--- config.mk ---
export PLATFORM = asap7
export DESIGN_NAME = keypad_scanner_flat
export DESIGN_NICKNAME = d
export VERILOG_FILES = /design/src/rtl/keypad_scanner_if.sv /design/src/rtl/keypad_scanner.sv /design/src/flat_wrapper.sv
export SDC_FILE = /design/constraint.sdc
export NUM_CORES = 1
export LEC_CHECK = 0
export BUFFER_PORTS_ARGS = -buffer_cell BUFx2_ASAP7_75t_R
export CAP_MARGIN = 20
export CELL_PAD_IN_SITES_DETAIL_PLACEMENT = 0
export CELL_PAD_IN_SITES_GLOBAL_PLACEMENT = 2
export CORE_AREA = 2 2 14.2 14.4
export CORNER = TC
export CTS_CLUSTER_SIZE = 28
export DETAILED_ROUTE_END_ITERATION = 12
export DIE_AREA = 0 0 16.2 16.4
export HOLD_SLACK_MARGIN = 6.0
export PLACE_DENSITY_LB_ADDON = 0.05
export RECOVER_POWER = 50
export SETUP_SLACK_MARGIN = 10.0
export SLEW_MARGIN = 10
export SYNTH_ARGS = -nofsm -noshare
export SYNTH_HDL_FRONTEND = slang
export SYNTH_SLANG_ARGS = --single-unit
--- constraint.sdc ---
# times in ps, capacitances in fF
create_clock -name clk -period 490 [get_ports clk]
set_input_delay 24.5 -clock clk [delete_from_list [all_inputs] [get_ports clk]]
set_output_delay 24.5 -clock clk [all_outputs]
set_load 1 [all_outputs]
--- src/rtl/keypad_scanner_if.sv ---
// rtl/keypad_scanner_if.sv - key-code stream from the scanner FIFO to the calculator core
interface keypad_scanner_if #(
  parameter int CODE_W = 5
);
  logic [CODE_W-1:0] o_data;
  logic              o_valid;
  logic              i_ready;
  logic              o_overflow;

  modport master (output o_data, output o_valid, output o_overflow, input i_ready);
  modport slave  (input o_data, input o_valid, input o_overflow, output i_ready);
endinterface

--- src/rtl/keypad_scanner.sv ---
// rtl/keypad_scanner.sv - matrix + direct-pin keypad scanner with debounce, lock-out, repeat and code FIFO
module keypad_scanner #(
  parameter int ROWS            = 4,
  parameter int COLS            = 4,
  parameter int NUM_DIRECT      = 6,
  parameter int CODE_W          = 5,
  parameter int SETTLE_CYCLES   = 4,
  parameter int DEBOUNCE_FRAMES = 3,
  parameter int FIFO_DEPTH      = 4,
  parameter int REPEAT_EN       = 0,
  parameter int REPEAT_DELAY    = 32,
  parameter int REPEAT_RATE     = 8
) (
  input  logic                  clk,
  input  logic                  rst,
  output logic [ROWS-1:0]       o_row_drive,
  input  logic [COLS-1:0]       i_col_sense,
  input  logic [NUM_DIRECT-1:0] i_direct,
  keypad_scanner_if.master      kif
);
  localparam int NKEYS = ROWS*COLS + NUM_DIRECT;
  localparam int RW    = (ROWS > 1) ? $clog2(ROWS) : 1;
  localparam int SW    = (SETTLE_CYCLES > 1) ? $clog2(SETTLE_CYCLES) : 1;
  localparam int DW    = $clog2(DEBOUNCE_FRAMES + 1);
  localparam int HW    = $clog2(REPEAT_DELAY + REPEAT_RATE + 1);
  localparam int AW    = (FIFO_DEPTH > 1) ? $clog2(FIFO_DEPTH) : 1;
  localparam int CW    = $clog2(FIFO_DEPTH + 1);
  localparam logic [SW-1:0] SETTLE_LAST = SW'(SETTLE_CYCLES - 1);
  localparam logic [RW-1:0] ROW_LAST    = RW'(ROWS - 1);
  localparam logic [DW-1:0] DB_DONE     = DW'(DEBOUNCE_FRAMES);
  localparam logic [HW-1:0] REP_FIRST   = HW'(REPEAT_DELAY);
  localparam logic [HW-1:0] REP_NEXT    = HW'(REPEAT_DELAY + REPEAT_RATE);
  localparam logic [CW-1:0] FIFO_FULL   = CW'(FIFO_DEPTH);

  typedef enum logic [1:0] {S_SCAN, S_DEBOUNCE, S_HELD} state_t;

  logic [COLS-1:0]            r_col_s1, r_col_s2;
  logic [NUM_DIRECT-1:0]      r_dir_s1, r_dir_s2;
  logic [SW-1:0]              r_settle;
  logic [RW-1:0]              r_row_idx;
  logic [ROWS-1:0]            r_row_drive;
  logic [(ROWS-1)*COLS-1:0]   r_keys;
  state_t                     r_state;
  logic [CODE_W-1:0]          r_cand;
  logic [DW-1:0]              r_press_cnt, r_rel_cnt;
  logic [HW-1:0]              r_hold_cnt;
  logic [CODE_W-1:0]          r_mem [FIFO_DEPTH];
  logic [AW-1:0]              r_wr_ptr, r_rd_ptr;
  logic [CW-1:0]              r_count;
  logic                       r_overflow;

  logic                       w_row_last, w_frame_end, w_any, w_hit, w_push, w_push_ok, w_pop;
  logic [NKEYS-1:0]           w_keys;
  logic [CODE_W-1:0]          w_cand, w_push_code;
  logic [DW-1:0]              w_press_nxt, w_rel_nxt;
  logic [HW-1:0]              w_hold_nxt;

  assign w_row_last  = (r_settle == SETTLE_LAST);
  assign w_frame_end = w_row_last && (r_row_idx == ROW_LAST);
  // Last row and direct pins are taken straight from the synchronisers on the frame-end cycle.
  assign w_keys      = {r_dir_s2, r_col_s2, r_keys};
  assign w_any       = |w_keys;
  assign w_hit       = w_keys[r_cand];
  assign w_press_nxt = r_press_cnt + 1'b1;
  assign w_rel_nxt   = r_rel_cnt + 1'b1;
  assign w_hold_nxt  = r_hold_cnt + 1'b1;
  assign o_row_drive = r_row_drive;

  always_comb begin
    w_cand = '0;
    for (int k = NKEYS - 1; k >= 0; k--) begin
      if (w_keys[k]) w_cand = CODE_W'(k);
    end
  end

  always_ff @(posedge clk or posedge rst) begin
    if (rst) begin
      r_col_s1    <= '0;
      r_col_s2    <= '0;
      r_dir_s1    <= '0;
      r_dir_s2    <= '0;
      r_settle    <= '0;
      r_row_idx   <= '0;
      r_row_drive <= ROWS'(1);
      r_keys      <= '0;
    end else begin
      r_col_s1 <= i_col_sense;
      r_col_s2 <= r_col_s1;
      r_dir_s1 <= i_direct;
      r_dir_s2 <= r_dir_s1;
      if (w_row_last) begin
        for (int r = 0; r < ROWS - 1; r++) begin
          if (r_row_idx == RW'(r)) r_keys[r*COLS +: COLS] <= r_col_s2;
        end
        r_settle    <= '0;
        r_row_idx   <= (r_row_idx == ROW_LAST) ? '0 : r_row_idx + 1'b1;
        r_row_drive <= {r_row_drive[ROWS-2:0], r_row_drive[ROWS-1]};
      end else begin
        r_settle <= r_settle + 1'b1;
      end
    end
  end

  always_comb begin
    w_push      = 1'b0;
    w_push_code = (r_state == S_SCAN) ? w_cand : r_cand;
    if (w_frame_end) begin
      case (r_state)
        S_SCAN:     w_push = w_any && (DB_DONE == DW'(1));
        S_DEBOUNCE: w_push = w_hit && (w_press_nxt == DB_DONE);
        S_HELD:     w_push = (REPEAT_EN != 0) && w_hit &&
                             ((w_hold_nxt == REP_FIRST) || (w_hold_nxt == REP_NEXT));
        default:    w_push = 1'b0;
      endcase
    end
  end

  always_ff @(posedge clk or posedge rst) begin
    if (rst) begin
      r_state     <= S_SCAN;
      r_cand      <= '0;
      r_press_cnt <= '0;
      r_rel_cnt   <= '0;
      r_hold_cnt  <= '0;
    end else if (w_frame_end) begin
      case (r_state)
        S_SCAN: if (w_any) begin
          r_cand      <= w_cand;
          r_press_cnt <= DW'(1);
          r_rel_cnt   <= '0;
          r_hold_cnt  <= '0;
          r_state     <= (DB_DONE == DW'(1)) ? S_HELD : S_DEBOUNCE;
        end
        S_DEBOUNCE: if (w_hit) begin
          r_press_cnt <= w_press_nxt;
          if (w_press_nxt == DB_DONE) begin
            r_state    <= S_HELD;
            r_rel_cnt  <= '0;
            r_hold_cnt <= '0;
          end
        end else begin
          r_state <= S_SCAN;
        end
        S_HELD: if (w_hit) begin
          r_rel_cnt <= '0;
          // Counter parks at REPEAT_DELAY after each repeat so it stays bounded while held.
          if (REPEAT_EN != 0) r_hold_cnt <= (w_hold_nxt == REP_NEXT) ? REP_FIRST : w_hold_nxt;
        end else begin
          r_rel_cnt <= w_rel_nxt;
          if (w_rel_nxt == DB_DONE) r_state <= S_SCAN;
        end
        default: r_state <= S_SCAN;
      endcase
    end
  end

  assign w_pop     = (r_count != '0) && kif.i_ready;
  assign w_push_ok = w_push && ((r_count != FIFO_FULL) || w_pop);

  always_ff @(posedge clk or posedge rst) begin
    if (rst) begin
      for (int i = 0; i < FIFO_DEPTH; i++) r_mem[i] <= '0;
      r_wr_ptr   <= '0;
      r_rd_ptr   <= '0;
      r_count    <= '0;
      r_overflow <= 1'b0;
    end else begin
      if (w_push_ok) begin
        r_mem[r_wr_ptr] <= w_push_code;
        r_wr_ptr        <= r_wr_ptr + 1'b1;
      end
      if (w_pop) r_rd_ptr <= r_rd_ptr + 1'b1;
      case ({w_push_ok, w_pop})
        2'b10:   r_count <= r_count + 1'b1;
        2'b01:   r_count <= r_count - 1'b1;
        default: r_count <= r_count;
      endcase
      r_overflow <= w_push && !w_push_ok;
    end
  end

  assign kif.o_data     = r_mem[r_rd_ptr];
  assign kif.o_valid    = (r_count != '0);
  assign kif.o_overflow = r_overflow;
endmodule

--- src/flat_wrapper.sv ---
// flat-port wrapper written by rule: the top's interface ports become plain ports
module keypad_scanner_flat 
#(
  parameter int ROWS            = 4,
  parameter int COLS            = 4,
  parameter int NUM_DIRECT      = 6,
  parameter int CODE_W          = 5,
  parameter int SETTLE_CYCLES   = 4,
  parameter int DEBOUNCE_FRAMES = 3,
  parameter int FIFO_DEPTH      = 4,
  parameter int REPEAT_EN       = 0,
  parameter int REPEAT_DELAY    = 32,
  parameter int REPEAT_RATE     = 8
)
  (clk, rst, o_row_drive, i_col_sense, i_direct, kif_o_data, kif_o_valid, kif_o_overflow, kif_i_ready);
  keypad_scanner_if #(.CODE_W(CODE_W)) kif_i ();
  input  logic clk;
  input  logic rst;
  output logic [ROWS-1:0] o_row_drive;
  input  logic [COLS-1:0] i_col_sense;
  input  logic [NUM_DIRECT-1:0] i_direct;
  output wire logic [$bits(kif_i.o_data)-1:0] kif_o_data;
  output wire logic [$bits(kif_i.o_valid)-1:0] kif_o_valid;
  output wire logic [$bits(kif_i.o_overflow)-1:0] kif_o_overflow;
  input wire logic [$bits(kif_i.i_ready)-1:0] kif_i_ready;
  assign kif_o_data = kif_i.o_data;
  assign kif_o_valid = kif_i.o_valid;
  assign kif_o_overflow = kif_i.o_overflow;
  assign kif_i.i_ready = kif_i_ready;
  keypad_scanner #(.ROWS(ROWS), .COLS(COLS), .NUM_DIRECT(NUM_DIRECT), .CODE_W(CODE_W), .SETTLE_CYCLES(SETTLE_CYCLES), .DEBOUNCE_FRAMES(DEBOUNCE_FRAMES), .FIFO_DEPTH(FIFO_DEPTH), .REPEAT_EN(REPEAT_EN), .REPEAT_DELAY(REPEAT_DELAY), .REPEAT_RATE(REPEAT_RATE)) u_core (.clk(clk), .rst(rst), .o_row_drive(o_row_drive), .i_col_sense(i_col_sense), .i_direct(i_direct), .kif(kif_i));
endmodule
* Word-level counts from Yosys, hierarchy flattened
Index checks and enable logic that the tools add are counted.
** Storage, ports and cells
- Bits in registers :: 79
- Input bits :: 13
- Word-level logic and storage cells :: 124
** Operators by class
- Add/subtract/negate cells :: 8
- $lt $le $gt $ge :: 4
- Eq/ne operators :: 17
- Multiplexer cells :: 49
- Bitwise logic cells :: 2
- Reductions and logical operators :: 22
** Operators with widths (count)
- 5-bit 2-to-1 mux :: 26
- 2-bit 2-to-1 mux :: 12
- 22-bit OR reduction :: 1
- 20-bit bitwise mux :: 1
- 2-bit == test, second input constant :: 7
- 2-bit by 1-bit adder with 2-bit output, second input constant :: 6
- 2-bit one-hot mux with 3 select lines :: 2
- 5-bit binary-select mux with 2-bit select :: 1
- 5-bit demux with 2-bit select :: 1
- 5-bit AND reduction :: 2
- 2-bit by 1-bit inequality test with 1-bit output, second input constant :: 4
- 2-bit by 1-bit == test with 1-bit output, second input constant :: 3
- 3-bit >= comparator, second input constant :: 2
- 1-bit logical AND :: 6
- 5-bit by 6-bit < comparator with 1-bit output, second input constant :: 1
- 3-bit inequality test, second input constant :: 2
- 2-bit NOT with 3-bit output :: 2
- 3-bit one-hot mux with 2 select lines :: 1
- 2-bit AND reduction :: 3
- 3-bit nonzero test :: 2
- 1-bit binary-select mux with 5-bit select :: 1
- 2-bit zero test :: 2
- 2-bit one-hot mux with 2 select lines :: 1
- 4-bit AND reduction :: 1
- 9 further kinds :: 12

* Logic depth before layout (Yosys ltp)
Gate-level depths: netlist of the first run.
- Word-level depth :: 24
- Mapped depth :: 10

* Worst setup path after synthesis of the first run
No wires, ideal clock.
- Path kind :: register -> register
- From :: register u_core.r_cand[0]
- To :: register u_core.r_mem[9] (netlist bit)
- Library setup time :: 18.8 ps
- Arrival :: 344.7 ps
- Required time :: 471.2 ps
- Path slack :: 126.5 ps
- Stages on the path, launching flop included :: 11
- Buffers on the path :: 2
- Clock period less this slack :: 363.5 ps
- Path through :: DFFASRHQNx1 BUFx6f AND2x4 AO21x1 AND2x2 OR5x2 AO31x2 OR3x1 BUFx3 NAND2x1 OA21x2
** Between the ends
- Cells in the longest elaborated chain, start to end :: 6
** RTL lines
- from (decl) :: line keypad_scanner.sv:44 : logic [CODE_W-1:0] r_cand;
- from (signal assigned) :: line keypad_scanner.sv:128 : r_cand <= w_cand;
- 1-bit binary-select mux with 5-bit select :: line keypad_scanner.sv:63 : assign w_hit = w_keys[r_cand];
- 1-bit 2-to-1 mux (implied by the code) :: line keypad_scanner.sv:63
- 1-bit logical AND :: line keypad_scanner.sv:110 : S_DEBOUNCE: w_push = w_hit && (w_press_nxt == DB_DONE);
- 1-bit 2-to-1 mux :: line keypad_scanner.sv:108 : case (r_state)
- 1-bit 2-to-1 mux :: line keypad_scanner.sv:107 : if (w_frame_end) begin
- 1-bit logical AND :: line keypad_scanner.sv:158 : assign w_push_ok = w_push && ((r_count != FIFO_FULL) || w_pop);
- to (signal, indexed assignment) :: line keypad_scanner.sv:169 : r_mem[r_wr_ptr] <= w_push_code;
- to (decl) :: line keypad_scanner.sv:47 : logic [CODE_W-1:0] r_mem [FIFO_DEPTH];
Every way passes these cells. The select of a mux whose other input is x is not followed.
A chain may end at the register's enable or synchronous reset.

* Final worst setup path of the first run
- From :: register u_core.r_cand[0]
- To :: register u_core.r_mem[7] (netlist bit)
Same word-level chain as after synthesis.

==> report_table.html, run 1 <==
<table>
<tr><th>Metric</th><th>Value</th></tr>
<tr><th colspan="2">Floorplanning</th></tr>
<tr><td>Rows</td><td>45</td></tr>
<tr><td>Area of the die</td><td>roughly 270 um^2</td></tr>
<tr><td>DIE WIDTH</td><td>16.20 um</td></tr>
<tr><td>I/O Pins</td><td>24</td></tr>
<tr><td>Initial cell density of the core</td><td>41.63%</td></tr>
<tr><td>Core Footprint</td><td>147.0 um^2</td></tr>
<tr><td>Die Y</td><td>16.40 um</td></tr>
<tr><th colspan="2">Logic synthesis</th></tr>
<tr><td>Dominant cell type by area after synthesis</td><td>DFFASRHQNx1_ASAP7_75t_R</td></tr>
<tr><td>Predominant post-synthesis flop cell</td><td>DFFASRHQNx1_ASAP7_75t_R</td></tr>
<tr><td>Area fraction of the dominant cell type after synthesis</td><td>48.95%</td></tr>
<tr><td>Number of register bits inferred by synthesis</td><td>79</td></tr>
<tr><td>Average footprint of a synthesized cell</td><td>0.1436 um^2</td></tr>
<tr><td>Top cells by area in the synthesized netlist</td><td>DFFASRHQNx1_ASAP7_75t_R (49%), AO21x1_ASAP7_75t_R (6.1%), NAND2x1_ASAP7_75t_R (5.7%), OA21x2_ASAP7_75t_R (5.3%), AND2x2_ASAP7_75t_R (4.4%)</td></tr>
<tr><td>Area share of xor/xnor cells in the synthesized design</td><td>1.573%</td></tr>
<tr><td>Post-synthesis share of cell area spent on full adders, half adders and majority gates</td><td>0%</td></tr>
<tr><td>Post-Syn Instances</td><td>around 430</td></tr>
<tr><td>Distinct cell type count after synthesis</td><td>36</td></tr>
<tr><td>Post-synthesis async set-or-reset flop share</td><td>100.0%</td></tr>
<tr><td>Simple-gate share of the synthesized area</td><td>a little over a fifth</td></tr>
<tr><td>Post-synthesis instance area</td><td>between 60 and 70 um^2</td></tr>
<tr><td>Fraction of the yosys area taken by sequential cells</td><td>roughly half</td></tr>
<tr><td>Compound-Gate Fraction of Synth Area</td><td>21.43%</td></tr>
<tr><td>Warning count from the yosys run</td><td>1</td></tr>
<tr><td>Dominant combinational cell family by area after synthesis</td><td>compound AO/OA/AOI/OAI gates</td></tr>
<tr><th colspan="2">Outcome</th></tr>
<tr><td>Run status</td><td>finished with violations</td></tr>
<tr><td>Violations in the final reports</td><td>capacitance limit, slew limit</td></tr>
<tr><th colspan="2">Worst hold path</th></tr>
<tr><td>Class of the tightest hold or removal check</td><td>in2reg</td></tr>
<tr><th colspan="2">Clocking</th></tr>
<tr><td>Number of post-CTS setup repair buffers</td><td>0</td></tr>
<tr><td>Number of buffers between clock root and the deepest sink</td><td>2</td></tr>
<tr><td>Root buffer cell</td><td>BUFx4_ASAP7_75t_R</td></tr>
<tr><td>H-tree depth reported by CTS</td><td>3</td></tr>
<tr><td>Later-pin clock latency in the skew report</td><td>64 ps</td></tr>
<tr><td>Clock tree from TritonCTS</td><td>done</td></tr>
<tr><td>Number of cells upsized or downsized after cts</td><td>0</td></tr>
<tr><td>Number of clock sinks</td><td>79</td></tr>
<tr><td>Clock Pin Slew Worst Setup and Hold Paths</td><td>24 ps</td></tr>
<tr><td>Number of buffers created by CTS</td><td>9</td></tr>
<tr><th colspan="2">STA</th></tr>
<tr><td>Final Max Tran Viols</td><td>53</td></tr>
<tr><td>Post-route clock skew</td><td>4.108 ps</td></tr>
<tr><td>Final setup violation count</td><td>0</td></tr>
<tr><td>Setup repair after global routing missed its margin</td><td>false</td></tr>
<tr><td>Peak clock frequency supported by timing</td><td>roughly 2400 MHz</td></tr>
<tr><td>Worst slew margin</td><td>-40.86%</td></tr>
<tr><td>Transition time of the tightest slew-check pin</td><td>450.8 ps</td></tr>
<tr><td>Final Hold Viols</td><td>0</td></tr>
<tr><td>Final Cycle Share</td><td>86.25%</td></tr>
<tr><td>Final Critical Period</td><td>422.6 ps</td></tr>
<tr><td>Final setup margin</td><td>about 67 ps</td></tr>
<tr><td>Setup Total Neg Slack</td><td>0 ps</td></tr>
<tr><th colspan="2">GRT</th></tr>
<tr><td>Overall fraction of global-route tracks in use</td><td>5.493%</td></tr>
<tr><td>Pin count of the biggest net entering global routing</td><td>53</td></tr>
<tr><td>Global-route wire length before repair</td><td>1881 um</td></tr>
<tr><td>Vias in the first global route</td><td>between 3000 and 4000</td></tr>
<tr><td>Global-route congestion overflow total</td><td>0</td></tr>
<tr><th colspan="2">Detailed routing</th></tr>
<tr><td>M3 wirelength from detailed routing</td><td>616 um</td></tr>
<tr><td>First-pass detailed-route iteration total</td><td>4</td></tr>
<tr><td>Number of design-rule violations left by the first detailed-router iteration</td><td>158</td></tr>
<tr><td>Count of nets left with antenna violations after detail routing</td><td>0</td></tr>
<tr><td>Number of remaining DRC errors</td><td>0</td></tr>
<tr><td>WL M2</td><td>476 um</td></tr>
<tr><td>Via-to-Cell Ratio</td><td>about 6.3</td></tr>
<tr><td>Detailed Route WL</td><td>1178 um</td></tr>
<tr><td>Total via count in the routed design</td><td>around 4200</td></tr>
<tr><td>Drt wl/cell</td><td>1.785 um</td></tr>
<tr><td>Wire length on M4</td><td>58 um</td></tr>
<tr><th colspan="2">Critical path</th></tr>
<tr><td>Setup slack on the worst flop-to-flop path</td><td>67 ps</td></tr>
<tr><td>Cell breakdown of the critical path</td><td>INVx2, AO21x1, AO22x1, OR5x2, AO31x2, OR3x1, NAND2x1, OA21x2</td></tr>
<tr><td>Critical Path Source Type</td><td>register</td></tr>
<tr><td>Endpoint class of the critical path</td><td>register</td></tr>
<tr><td>Startpoint of the lowest-slack register-to-register path</td><td>u_core.r_cand[0]</td></tr>
<tr><td>Origin of the worst setup path</td><td>u_core.r_cand[0]</td></tr>
<tr><td>Start-to-end type of the worst setup path</td><td>reg2reg</td></tr>
<tr><td>Reg2Reg Depth</td><td>8</td></tr>
<tr><td>Arrival time of data at the critical path endpoint</td><td>470 ps</td></tr>
<tr><td>Required time of the worst setup path</td><td>537 ps</td></tr>
<tr><td>Count of buffering cells on the critical path with inverters included</td><td>1</td></tr>
<tr><td>Max stage delay on crit path</td><td>roughly 100 ps</td></tr>
<tr><td>Worst Path Max Fanout</td><td>13</td></tr>
<tr><td>End point of the critical path</td><td>u_core.r_mem[7]</td></tr>
<tr><td>Worst-path cell with the longest stage delay</td><td>DFFASRHQNx1_ASAP7_75t_R</td></tr>
<tr><td>Instance count on the critical path</td><td>8</td></tr>
<tr><td>Kind of cell adding the most delay to the critical path</td><td>simple AND/OR/NAND/NOR gates</td></tr>
<tr><td>Endpoint of the lowest-slack register-to-register path</td><td>u_core.r_mem[7]</td></tr>
<tr><th colspan="2">Place</th></tr>
<tr><td>Post-detail-place hpwl</td><td>830.9 um</td></tr>
<tr><td>Global placement routability congestion</td><td>just under 0.6</td></tr>
<tr><td>Number of input and output port buffers inserted</td><td>23</td></tr>
<tr><td>Setup WS pre-CTS</td><td>roughly 73 ps</td></tr>
<tr><th colspan="2">Final layout</th></tr>
<tr><td>Inserted Diodes</td><td>0</td></tr>
<tr><td>Number of inserted filler cells in the final layout</td><td>769</td></tr>
<tr><td>Layout Nets</td><td>578</td></tr>
<tr><td>Ratio of cells with drive above 1 in the final layout</td><td>30.88%</td></tr>
<tr><td>Post-synthesis to final-layout area growth</td><td>18.47%</td></tr>
<tr><th colspan="2">Job</th></tr>
<tr><td>Max-cap violations</td><td>1</td></tr>
<tr><th colspan="2">Power and ir drop</th></tr>
<tr><td>Fraction of power consumed by sequential logic</td><td>42.8%</td></tr>
<tr><td>Power density cells</td><td>6265 nW/um^2</td></tr>
<tr><td>Sw Pwr</td><td>0.1567 mW</td></tr>
<tr><td>Pint</td><td>a little under 0.3 mW</td></tr>
<tr><td>Cell leakage power</td><td>47.93 nW</td></tr>
<tr><td>Worst VDD drop</td><td>1349 uV</td></tr>
<tr><td>Power share of the clock group</td><td>28.3%</td></tr>
<tr><td>Combinational power share</td><td>28.9%</td></tr>
<tr><td>Share of total power consumed by net switching</td><td>between 30% and 40%</td></tr>
</table>
worst reg2reg max path, stage delays in order (launching register included):
cell and delay (ps):
DFFASRHQNx1_ASAP7_75t_R 100, INVx2_ASAP7_75t_R 41, AO21x1_ASAP7_75t_R 32, AO22x1_ASAP7_75t_R 28, OR5x2_ASAP7_75t_R 68, AO31x2_ASAP7_75t_R 31, OR3x1_ASAP7_75t_R 59, NAND2x1_ASAP7_75t_R 23
OA21x2_ASAP7_75t_R 24
cell families after synthesis:
| kind of cell | count (synthesis) |
|---|---|
| XOR/XNOR | 6 |
| other | 1 |
| flip-flops | 79 |
| buffers and inverters | 78 |
| AO/OA/AOI/OAI | 122 |
| AND/OR/NAND/NOR | 140 |
layout make-up:
type | instances | area, um^2 | share of cell area [%]
Clock inverter | 1 | 0.1021 | 0.1408
Tie cell | 79 | 3.455 | 4.768
Timing Repair Buffer | 65 | 4.739 | 6.538
Clock buffer | 15 | 1.720 | 2.374
Sequential cell | 79 | 29.95 | 41.32
Multi-Input combinational cell | 268 | 27.12 | 37.42
Tap cell | 90 | 2.624 | 3.621
Inverter | 63 | 2.770 | 3.822
per-stage QoR:
stage	power [mW]	cells	area (um^2)	hold WS [ps]	util, %
after CTS	0.4576	655	72.14	6.166	49.09
after floorplan	0.3036	504	64.59	14.12	-
after global placement	0.3248	603	67.69	29.95	46.06
after global routing	0.4737	660	72.48	18.71	49.32
final	0.4541	660	72.48	21.58	49.32
after detailed placement	0.3254	603	67.69	30.01	46.06
flip-flops by register name, indices dropped and copies added, names as in the netlist:
signal	cells
u_core.r_mem	20
u_core.r_keys	12
u_core.r_dir_s1	6
u_core.r_dir_s2	6
u_core.r_cand	5
u_core.o_row_drive	4
u_core.r_col_s1	4
u_core.r_col_s2	4
u_core.r_count	3
u_core.r_press_cnt	2
u_core.r_rd_ptr	2
u_core.r_rel_cnt	2
u_core.r_row_idx	2
u_core.r_settle	2
u_core.r_state	2
u_core.r_wr_ptr	2
u_core.kif.o_overflow	1
how the worst min path moves through the flow:
stage	start	endpoint	cells after the start
final	kif_i_ready	u_core.kif.o_overflow	4
after global routing	kif_i_ready	u_core.kif.o_overflow	4
after CTS	i_direct[5]	u_core.r_dir_s1[5]	4
after detailed placement	i_direct[1]	u_core.r_dir_s1[1]	1
after global placement	i_direct[3]	u_core.r_dir_s1[3]	1
after floorplan	i_col_sense[0]	u_core.r_col_s1[0]	0
power groups by stage:
stage          combinational [mW]  clock [mW]  sequential (mW)
5_1_grt                     0.139       0.138            0.197
3_5_place_dp                0.127           0            0.199
6_report                    0.131       0.128            0.194
4_1_cts                     0.132       0.131            0.194
3_3_place_gp                0.126           0            0.199
2_1_floorplan               0.122           0            0.181
per-layer routing:
metal  global-route usage, %  share of wire [%]  up-vias
M2                     11.96                 40     2343
M6                         0                  0        0
M4                     1.444                4.9       34
M7                         0                  0        -
M5                     1.895                2.3        0
M1                         -                  -     1635
M3                     11.38                 52      138
Yosys cell counts, types with 4 or more instances:
| cell type | number |
|---|---|
| INVx1_ASAP7_75t_R | 62 |
| OAI21x1_ASAP7_75t_R | 4 |
| XNOR2x2_ASAP7_75t_R | 4 |
| OR3x1_ASAP7_75t_R | 14 |
| AND4x1_ASAP7_75t_R | 13 |
| NOR2x1_ASAP7_75t_R | 15 |
| AOI21x1_ASAP7_75t_R | 14 |
| OA21x2_ASAP7_75t_R | 32 |
| DFFASRHQNx1_ASAP7_75t_R | 79 |
| AND2x2_ASAP7_75t_R | 31 |
| OA211x2_ASAP7_75t_R | 15 |
| AO21x1_ASAP7_75t_R | 43 |
| NAND2x1_ASAP7_75t_R | 40 |
| BUFx2_ASAP7_75t_R | 9 |
| BUFx3_ASAP7_75t_R | 4 |
| AND3x1_ASAP7_75t_R | 12 |
repair_timing:
item,4_1_cts,5_1_grt
endpoints found under the setup margin,0,0
hold endpoints to repair,12,5
hold buffers,36,5
cells in the final DEF, fill, tap and decap left out, types with 9 or more instances in the layout:
cell,n
NOR2x1_ASAP7_75t_R,15
NAND2x1_ASAP7_75t_R,40
AND3x1_ASAP7_75t_R,12
OR3x1_ASAP7_75t_R,14
OA21x2_ASAP7_75t_R,32
INVx1_ASAP7_75t_R,62
DFFASRHQNx1_ASAP7_75t_R,79
OA211x2_ASAP7_75t_R,15
AND4x1_ASAP7_75t_R,13
TIEHIx1_ASAP7_75t_R,79
AND2x2_ASAP7_75t_R,31
BUFx4_ASAP7_75t_R,9
BUFx2_ASAP7_75t_R,68
AOI21x1_ASAP7_75t_R,14
AO21x1_ASAP7_75t_R,43
(Power assumes the default switching activity.)
==> run 2, diff against run 1 <==
CELL_PAD_IN_SITES_DETAIL_PLACEMENT = default   (was 0)
CELL_PAD_IN_SITES_GLOBAL_PLACEMENT = default   (was 2)
CORE_AREA = 2 2 13.8 14   (was 2 2 14.2 14.4)
DIE_AREA = 0 0 15.8 16   (was 0 0 16.2 16.4)
==> run 2 against run 1 <==
Net effect:
- the flow finishes with violations (slew limit)
- core utilization is 3.1 points higher
- hold slack got worse by 11 ps
- first-iteration DRC count fell by 20%
- cell count is 2.1% lower
- combinational power about the same
==> report_table.html, run 2 (synthesis results as in run 1) <==
<table>
<tr><th>Metric</th><th>Value</th></tr>
<tr><th colspan="2">STA</th></tr>
<tr><td>Peak clock frequency supported by timing</td><td>2353 MHz (-0.55%)</td></tr>
<tr><td>Setup Total Neg Slack</td><td>0 ps (unchanged)</td></tr>
<tr><td>Transition time of the tightest slew-check pin</td><td>341.6 ps (-109.2 ps)</td></tr>
<tr><td>Final setup violation count</td><td>0 (unchanged)</td></tr>
<tr><td>Post-route clock skew</td><td>4.197 ps (+0.08847 ps)</td></tr>
<tr><td>Final Max Tran Viols</td><td>40 (-25%)</td></tr>
<tr><td>Final Critical Period</td><td>425.0 ps (+2.320 ps)</td></tr>
<tr><td>Final Hold Viols</td><td>0 (unchanged)</td></tr>
<tr><td>Worst slew margin</td><td>-6.753% (+34 points)</td></tr>
<tr><td>Final Cycle Share</td><td>86.73% (+0.47 points)</td></tr>
<tr><td>Setup repair after global routing missed its margin</td><td>false</td></tr>
<tr><th colspan="2">GRT</th></tr>
<tr><td>Pin count of the biggest net entering global routing</td><td>42 (-21%)</td></tr>
<tr><td>Overall fraction of global-route tracks in use</td><td>5.617% (+0.12 points)</td></tr>
<tr><td>Global-route wire length before repair</td><td>1865 um (-0.85%)</td></tr>
<tr><td>Vias in the first global route</td><td>3802 (+0.93%)</td></tr>
<tr><td>Global-route congestion overflow total</td><td>0 (unchanged)</td></tr>
<tr><th colspan="2">Detailed routing</th></tr>
<tr><td>Total via count in the routed design</td><td>4149 (-0.024%)</td></tr>
<tr><td>Via-to-Cell Ratio</td><td>6.423 (+2.1%)</td></tr>
<tr><td>First-pass detailed-route iteration total</td><td>2 (-2)</td></tr>
<tr><td>Detailed Route WL</td><td>1147 um (-2.6%)</td></tr>
<tr><td>Drt wl/cell</td><td>1.776 um (-0.52%)</td></tr>
<tr><td>Count of nets left with antenna violations after detail routing</td><td>0 (unchanged)</td></tr>
<tr><td>Number of design-rule violations left by the first detailed-router iteration</td><td>126 (-20%)</td></tr>
<tr><td>Number of remaining DRC errors</td><td>0 (unchanged)</td></tr>
<tr><th colspan="2">Power and ir drop</th></tr>
<tr><td>Power density cells</td><td>6012 nW/um^2 (-4.0%)</td></tr>
<tr><td>Worst VDD drop</td><td>1909 uV (+42%)</td></tr>
<tr><td>Cell leakage power</td><td>46.75 nW (-2.5%)</td></tr>
<tr><th colspan="2">Clocking</th></tr>
<tr><td>Number of clock sinks</td><td>79 (unchanged)</td></tr>
<tr><td>Clock tree from TritonCTS</td><td>done</td></tr>
<tr><td>Number of buffers created by CTS</td><td>9 (unchanged)</td></tr>
<tr><td>Number of buffers between clock root and the deepest sink</td><td>2 (unchanged)</td></tr>
<tr><td>Later-pin clock latency in the skew report</td><td>64 ps (about the same)</td></tr>
<tr><td>Number of buffers inserted by hold repair at cts</td><td>32 (-11%)</td></tr>
<tr><td>Number of cells upsized or downsized after cts</td><td>0 (unchanged)</td></tr>
<tr><td>H-tree depth reported by CTS</td><td>3 (unchanged)</td></tr>
<tr><td>Root buffer cell</td><td>BUFx4_ASAP7_75t_R</td></tr>
<tr><td>Number of post-CTS setup repair buffers</td><td>0 (unchanged)</td></tr>
<tr><td>Clock Pin Slew Worst Setup and Hold Paths</td><td>22 ps (-2 ps)</td></tr>
<tr><th colspan="2">Critical path</th></tr>
<tr><td>Required time of the worst setup path</td><td>537 ps (about the same)</td></tr>
<tr><td>Count of buffering cells on the critical path with inverters included</td><td>1 (unchanged)</td></tr>
<tr><td>Worst Path Max Fanout</td><td>13 (unchanged)</td></tr>
<tr><td>Max stage delay on crit path</td><td>100 ps (about the same)</td></tr>
<tr><td>Critical Path Source Type</td><td>register</td></tr>
<tr><td>Worst-path cell with the longest stage delay</td><td>DFFASRHQNx1_ASAP7_75t_R</td></tr>
<tr><td>Start-to-end type of the worst setup path</td><td>reg2reg</td></tr>
<tr><td>Arrival time of data at the critical path endpoint</td><td>472 ps (about the same)</td></tr>
<tr><td>Cell breakdown of the critical path</td><td>INVx2, AO21x1, AO22x1, OR5x2, AO31x2, OR3x1, NAND2x1, OA21x2</td></tr>
<tr><td>Endpoint class of the critical path</td><td>register</td></tr>
<tr><td>Kind of cell adding the most delay to the critical path</td><td>simple AND/OR/NAND/NOR gates</td></tr>
<tr><th colspan="2">Floorplanning</th></tr>
<tr><td>DIE WIDTH</td><td>15.80 um (-2.5%)</td></tr>
<tr><td>Initial cell density of the core</td><td>44.97% (+3.3 points)</td></tr>
<tr><td>Rows</td><td>43 (-4.4%)</td></tr>
<tr><td>Core Footprint</td><td>136.0 um^2 (-7.4%)</td></tr>
<tr><td>Die Y</td><td>16 um (-2.4%)</td></tr>
<tr><td>Area of the die</td><td>252.8 um^2 (-4.8%)</td></tr>
<tr><td>I/O Pins</td><td>24 (unchanged)</td></tr>
<tr><th colspan="2">Worst hold path</th></tr>
<tr><td>Class of the tightest hold or removal check</td><td>in2reg</td></tr>
<tr><th colspan="2">Final layout</th></tr>
<tr><td>Area used by multi-input combinational logic</td><td>27.12 um^2 (unchanged)</td></tr>
<tr><td>Ratio of cells with drive above 1 in the final layout</td><td>29.64% (-1.2 points)</td></tr>
<tr><td>Post-synthesis to final-layout area growth</td><td>16.63%</td></tr>
<tr><td>Layout Nets</td><td>571 (-1.2%)</td></tr>
<tr><td>Biggest regs</td><td>u_core.r_mem: 20 flops, u_core.r_keys: 12 flops</td></tr>
<tr><td>Area taken by flip-flops and latches</td><td>29.95 um^2 (unchanged)</td></tr>
<tr><td>Register with the highest flop count</td><td>u_core.r_mem</td></tr>
<tr><td>Most used cells in the layout excluding fill and tap cells</td><td>DFFASRHQNx1_ASAP7_75t_R (79), TIEHIx1_ASAP7_75t_R (79), INVx1_ASAP7_75t_R (62)</td></tr>
<tr><td>Post-layout instance count excluding filler cells</td><td>646 (-2.1%)</td></tr>
<tr><td>Inserted Diodes</td><td>0 (unchanged)</td></tr>
<tr><td>Number of inserted filler cells in the final layout</td><td>745 (-3.1%)</td></tr>
<tr><td>Flip-flop count of the largest register after layout</td><td>20 (unchanged)</td></tr>
<tr><td>Share of the core filled with cells</td><td>52.45% (+3.1 points)</td></tr>
<tr><th colspan="2">Outcome</th></tr>
<tr><td>Violations in the final reports</td><td>slew limit</td></tr>
<tr><td>Run status</td><td>finished with violations</td></tr>
<tr><th colspan="2">Place</th></tr>
<tr><td>Global placement routability congestion</td><td>0.5952 (+2.6%)</td></tr>
<tr><td>Number of input and output port buffers inserted</td><td>23 (unchanged)</td></tr>
<tr><td>Dpl cells</td><td>599 (-0.66%)</td></tr>
<tr><td>Post-detail-place hpwl</td><td>824.3 um (-0.79%)</td></tr>
<tr><th colspan="2">Job</th></tr>
<tr><td>Max-cap violations</td><td>0 (-1)</td></tr>
</table>
==> run 2: cell type report <==
| type | instances | area share [%] |
|---|---|---|
| clock buffer | 12 | 1.737 |
| clock inverter | 1 | 0.1226 |
| inverter | 63 | 3.882 |
| multi-input combinational | 268 | 38.01 |
| sequential | 79 | 41.97 |
| tap | 86 | 3.515 |
| tie | 79 | 4.843 |
| timing repair buffer | 58 | 5.926 |
==> run 2: metrics by stage <==
stage	hold WS, ps	area (um^2)	setup WS (ps)	power (mW)
final	11.06	71.35	65.04	0.4290
after global routing	6.008	71.35	50.71	0.4481
after CTS	7.564	71.24	68.06	0.4325
after detailed placement	30.02	67.58	71.57	0.3251
after global placement	29.90	67.58	78.48	0.3246
after floorplan	14.12	64.59	126.5	0.3036
==> run 2: where the power goes <==
group | total (mW) | switching [mW] | internal (mW)
logic | 0.130 | 0.0600 | 0.0699
clock network | 0.105 | 0.0600 | 0.0448
registers | 0.194 | 0.0315 | 0.163
==> run 2: tightest hold or removal path, stage by stage <==
cell and delay, ps:
BUFx2_ASAP7_75t_R 15, BUFx2_ASAP7_75t_R 17, BUFx2_ASAP7_75t_R 17, BUFx2_ASAP7_75t_R 17
==> run 2: path summary, 6_finish.rpt <==
check                                    from            endpoint  slack [ps]  cells after the start
setup / recovery             u_core.r_cand[0]     u_core.r_mem[9]          65                      8
hold / removal                 i_col_sense[1]  u_core.r_col_s1[1]          11                      4
setup reg to reg             u_core.r_cand[0]     u_core.r_mem[9]          65                      8
hold reg to reg            u_core.r_col_s1[1]  u_core.r_col_s2[1]          44                      1
max in group asynchronous                 rst  u_core.r_dir_s2[3]         240                      4
min in group asynchronous                 rst    u_core.r_mem[16]          62                      3
==> run 2: metal layers <==
metal  wire, um  up-vias  GRT usage [%]
M5           27        0          1.955
M6            0        0              0
M7            0        -              0
M1            -     1618              -
M2          458     2389          12.42
M4           57       26          1.520
M3          604      116          11.45
==> run 3, diff against run 2 <==
clock period = 400 ps   (was 490 ps; I/O delays follow)
==> run 3 against run 2 <==
Net effect:
- clock power up 50%
- cell area up 3.7%
- hold slack better by 4.6 ps
- via count up 4.3%
- the run still ends with slew limit unresolved
- non-clock buffer count up 24
- total power up 31%
- combinational power up 29%
- critical path type unchanged
- first-iteration DRC count up 13%
- worst setup slack worse by 44 ps
==> report_table.html, run 3 (synthesis results as in run 1) <==
<table>
<tr><th>Metric</th><th>Value</th></tr>
<tr><th colspan="2">Outcome</th></tr>
<tr><td>Run status</td><td>finished with violations</td></tr>
<tr><td>Violations in the final reports</td><td>slew limit</td></tr>
<tr><th colspan="2">STA</th></tr>
<tr><td>Final Cycle Share</td><td>94.68% (+8.0 points)</td></tr>
<tr><td>Final setup violation count</td><td>0 (unchanged)</td></tr>
<tr><td>Setup Total Neg Slack</td><td>0 ps (unchanged)</td></tr>
<tr><td>Final Max Tran Viols</td><td>42 (+5.0%)</td></tr>
<tr><td>Final Critical Period</td><td>378.7 ps (-46.23 ps)</td></tr>
<tr><td>Peak clock frequency supported by timing</td><td>2640 MHz (+12%)</td></tr>
<tr><td>Transition time of the tightest slew-check pin</td><td>338.4 ps (-3.233 ps)</td></tr>
<tr><td>Worst slew margin</td><td>-5.743% (+1.0 points)</td></tr>
<tr><td>Setup repair after global routing missed its margin</td><td>false</td></tr>
<tr><td>Final Hold Viols</td><td>0 (unchanged)</td></tr>
<tr><td>Post-route clock skew</td><td>4.192 ps (-0.004380 ps)</td></tr>
<tr><th colspan="2">Critical path</th></tr>
<tr><td>Startpoint of the lowest-slack register-to-register path</td><td>u_core.r_cand[0]</td></tr>
<tr><td>Endpoint of the lowest-slack register-to-register path</td><td>u_core.r_mem[12]</td></tr>
<tr><td>Setup slack on the worst flop-to-flop path</td><td>21 ps (-44 ps)</td></tr>
<tr><td>Endpoint class of the critical path</td><td>register</td></tr>
<tr><td>Required time of the worst setup path</td><td>459 ps (-78 ps)</td></tr>
<tr><td>Reg2Reg Depth</td><td>9 (+1)</td></tr>
<tr><td>Arrival time of data at the critical path endpoint</td><td>438 ps (-34 ps)</td></tr>
<tr><td>Critical Path Source Type</td><td>register</td></tr>
<tr><td>Worst Path Max Fanout</td><td>6 (-7)</td></tr>
<tr><td>Start-to-end type of the worst setup path</td><td>reg2reg</td></tr>
<tr><th colspan="2">GRT</th></tr>
<tr><td>Vias in the first global route</td><td>3963 (+4.2%)</td></tr>
<tr><td>Global-route congestion overflow total</td><td>0 (unchanged)</td></tr>
<tr><td>Overall fraction of global-route tracks in use</td><td>5.836% (+0.22 points)</td></tr>
<tr><td>Pin count of the biggest net entering global routing</td><td>42 (unchanged)</td></tr>
<tr><td>Global-route wire length before repair</td><td>1930 um (+3.5%)</td></tr>
<tr><th colspan="2">Detailed routing</th></tr>
<tr><td>Wire length on M4</td><td>70 um (+23%)</td></tr>
<tr><td>Drt wl/cell</td><td>1.761 um (-0.83%)</td></tr>
<tr><td>Via-to-Cell Ratio</td><td>6.428 (about the same)</td></tr>
<tr><td>Count of nets left with antenna violations after detail routing</td><td>0 (unchanged)</td></tr>
<tr><td>Number of remaining DRC errors</td><td>0 (unchanged)</td></tr>
<tr><td>Number of design-rule violations left by the first detailed-router iteration</td><td>143 (+13%)</td></tr>
<tr><td>First-pass detailed-route iteration total</td><td>4 (+2)</td></tr>
<tr><td>WL M2</td><td>454 um (-0.87%)</td></tr>
<tr><td>M3 wirelength from detailed routing</td><td>627 um (+3.8%)</td></tr>
<tr><td>Detailed Route WL</td><td>1185 um (+3.3%)</td></tr>
<tr><td>Total via count in the routed design</td><td>4326 (+4.3%)</td></tr>
<tr><th colspan="2">Power and ir drop</th></tr>
<tr><td>Post-layout power</td><td>0.5609 mW (+31%)</td></tr>
<tr><td>Power density cells</td><td>7580 nW/um^2 (+26%)</td></tr>
<tr><td>Worst VDD drop</td><td>2866 uV (+50%)</td></tr>
<tr><td>Cell leakage power</td><td>50.79 nW (+8.6%)</td></tr>
<tr><th colspan="2">Job</th></tr>
<tr><td>Max-cap violations</td><td>0 (unchanged)</td></tr>
<tr><th colspan="2">Clocking</th></tr>
<tr><td>H-tree depth reported by CTS</td><td>3 (unchanged)</td></tr>
<tr><td>Number of buffers created by CTS</td><td>9 (unchanged)</td></tr>
<tr><td>Root buffer cell</td><td>BUFx4_ASAP7_75t_R</td></tr>
<tr><td>Later-pin clock latency in the skew report</td><td>65 ps (about the same)</td></tr>
<tr><td>Number of clock sinks</td><td>79 (unchanged)</td></tr>
<tr><td>Number of buffers between clock root and the deepest sink</td><td>2 (unchanged)</td></tr>
<tr><td>Clock tree from TritonCTS</td><td>done</td></tr>
<tr><td>Clock Pin Slew Worst Setup and Hold Paths</td><td>25 ps (+3 ps)</td></tr>
<tr><th colspan="2">Place</th></tr>
<tr><td>Global placement routability congestion</td><td>0.5592 (-6.0%)</td></tr>
<tr><td>Number of input and output port buffers inserted</td><td>23 (unchanged)</td></tr>
<tr><td>Post-detail-place hpwl</td><td>840.5 um (+2.0%)</td></tr>
<tr><td>Dpl cells</td><td>611 (+2.0%)</td></tr>
<tr><td>Placed inst area</td><td>68.69 um^2 (+1.6%)</td></tr>
<tr><th colspan="2">Floorplanning</th></tr>
<tr><td>Area of the die</td><td>252.8 um^2 (unchanged)</td></tr>
<tr><td>Initial cell density of the core</td><td>44.97% (unchanged)</td></tr>
<tr><td>DIE WIDTH</td><td>15.80 um (unchanged)</td></tr>
<tr><td>Core Footprint</td><td>136.0 um^2 (unchanged)</td></tr>
<tr><td>I/O Pins</td><td>24 (unchanged)</td></tr>
<tr><td>Rows</td><td>43 (unchanged)</td></tr>
<tr><td>Die Y</td><td>16 um (unchanged)</td></tr>
<tr><th colspan="2">Final layout</th></tr>
<tr><td>Flip-flop count of the largest register after layout</td><td>20 (unchanged)</td></tr>
<tr><td>Area used by multi-input combinational logic</td><td>27.28 um^2 (+0.59%)</td></tr>
<tr><td>Inserted Diodes</td><td>0 (unchanged)</td></tr>
<tr><td>Ratio of cells with drive above 1 in the final layout</td><td>33.39% (+3.7 points)</td></tr>
<tr><td>Post-layout instance count excluding filler cells</td><td>673 (+4.2%)</td></tr>
<tr><td>Register with the highest flop count</td><td>u_core.r_mem</td></tr>
<tr><td>Most used cells in the layout excluding fill and tap cells</td><td>DFFASRHQNx1_ASAP7_75t_R (79), TIEHIx1_ASAP7_75t_R (79), BUFx2_ASAP7_75t_R (69)</td></tr>
<tr><td>Layout Nets</td><td>596 (+4.4%)</td></tr>
<tr><td>Design area</td><td>73.99 um^2 (+3.7%)</td></tr>
<tr><td>Number of inserted filler cells in the final layout</td><td>754 (+1.2%)</td></tr>
<tr><td>Biggest regs</td><td>u_core.r_mem: 20 flops, u_core.r_keys: 12 flops</td></tr>
<tr><td>Post-synthesis to final-layout area growth</td><td>20.95%</td></tr>
<tr><td>Area taken by flip-flops and latches</td><td>29.95 um^2 (unchanged)</td></tr>
<tr><th colspan="2">Worst hold path</th></tr>
<tr><td>Class of the tightest hold or removal check</td><td>in2reg</td></tr>
<tr><td>End of the worst hold path</td><td>u_core.r_count[0]</td></tr>
<tr><td>Min-Delay Path Depth</td><td>4 (unchanged)</td></tr>
<tr><td>Launch instance of the worst min-delay path</td><td>kif_i_ready</td></tr>
</table>
## run 3: cell types whose count changed in the layout (fill, tap and decap cells not counted), moves of 3 or more
| cell | change |
|---|---|
| OR3x2_ASAP7_75t_R | +3 |
| BUFx3_ASAP7_75t_R | +14 |
| BUFx2_ASAP7_75t_R | +9 |
| BUFx10_ASAP7_75t_R | +3 |
| OR3x1_ASAP7_75t_R | -3 |
## run 3: what timing repair did
action,in CTS,in global routing
pin swaps,0,4
setup endpoints to repair,17,21
hold buffers,42,0
resized for setup,3,2
setup buffers,0,4
endpoints found under the hold margin,52,0
gates cloned,0,1
## run 3: layout make-up
type / instances / share of cell area [%]
flip-flops and latches: 79 / 40.47
multi-input cells: 269 / 36.87
repair buffers: 82 / 8.453
tie cells: 79 / 4.670
inverters: 63 / 3.744
well taps: 86 / 3.389
clock buffers: 14 / 2.266
clock inverters: 1 / 0.1379
## run 3: layer usage
layer | part of all wire, % | global-route usage, % | vias up
M6 | 0 | 0 | 0
M3 | 53 | 11.99 | 188
M1 | - | - | 1673
M2 | 38 | 12.69 | 2437
M7 | 0 | 0 | -
M4 | 5.9 | 1.771 | 28
M5 | 2.7 | 1.955 | 0
## run 3: worst max-delay path, cell delays in order, from the launching register on
cell and delay [ps]:
DFFASRHQNx1_ASAP7_75t_R 75, BUFx3_ASAP7_75t_R 28, AND2x2_ASAP7_75t_R 18, AO21x1_ASAP7_75t_R 21, AO22x1_ASAP7_75t_R 28, OR5x2_ASAP7_75t_R 67
AO31x2_ASAP7_75t_R 31, OR3x2_ASAP7_75t_R 49, BUFx3_ASAP7_75t_R 29, OA21x2_ASAP7_75t_R 24
## run 3: where the power goes
group	internal [mW]	switching, mW	total, mW
registers	0.199	0.0363	0.236
logic	0.0896	0.0783	0.168
clock network	0.0781	0.0792	0.157
## run 3: how the worst max path moves through the flow
stage | startpoint | endpoint | slack, ps | depth (start not counted)
6_report | u_core.r_cand[0] | u_core.r_mem[12] | 21 | 9
3_5_place_dp | u_core.r_cand[0] | u_core.r_mem[16] | 9 | 9
2_1_floorplan | u_core.r_cand[0] | u_core.r_mem[9] | 36 | 10
5_1_grt | u_core.r_cand[0] | u_core.r_mem[11] | 11 | 9
3_3_place_gp | u_core.r_cand[0] | u_core.r_wr_ptr[1] | 14 | 9
4_1_cts | u_core.r_cand[0] | u_core.r_mem[5] | 11 | 9
## run 3: metrics by stage
step | util, % | hold slack, ps | setup WS [ps]
after global placement | 50.49 | 25.40 | 14.14
after CTS | 54.08 | 9.721 | 11.19
final | 54.39 | 15.64 | 21.27
after floorplan | - | 9.624 | 36.49
after global routing | 54.39 | 13.85 | 10.68
after detailed placement | 50.49 | 25.50 | 9.044
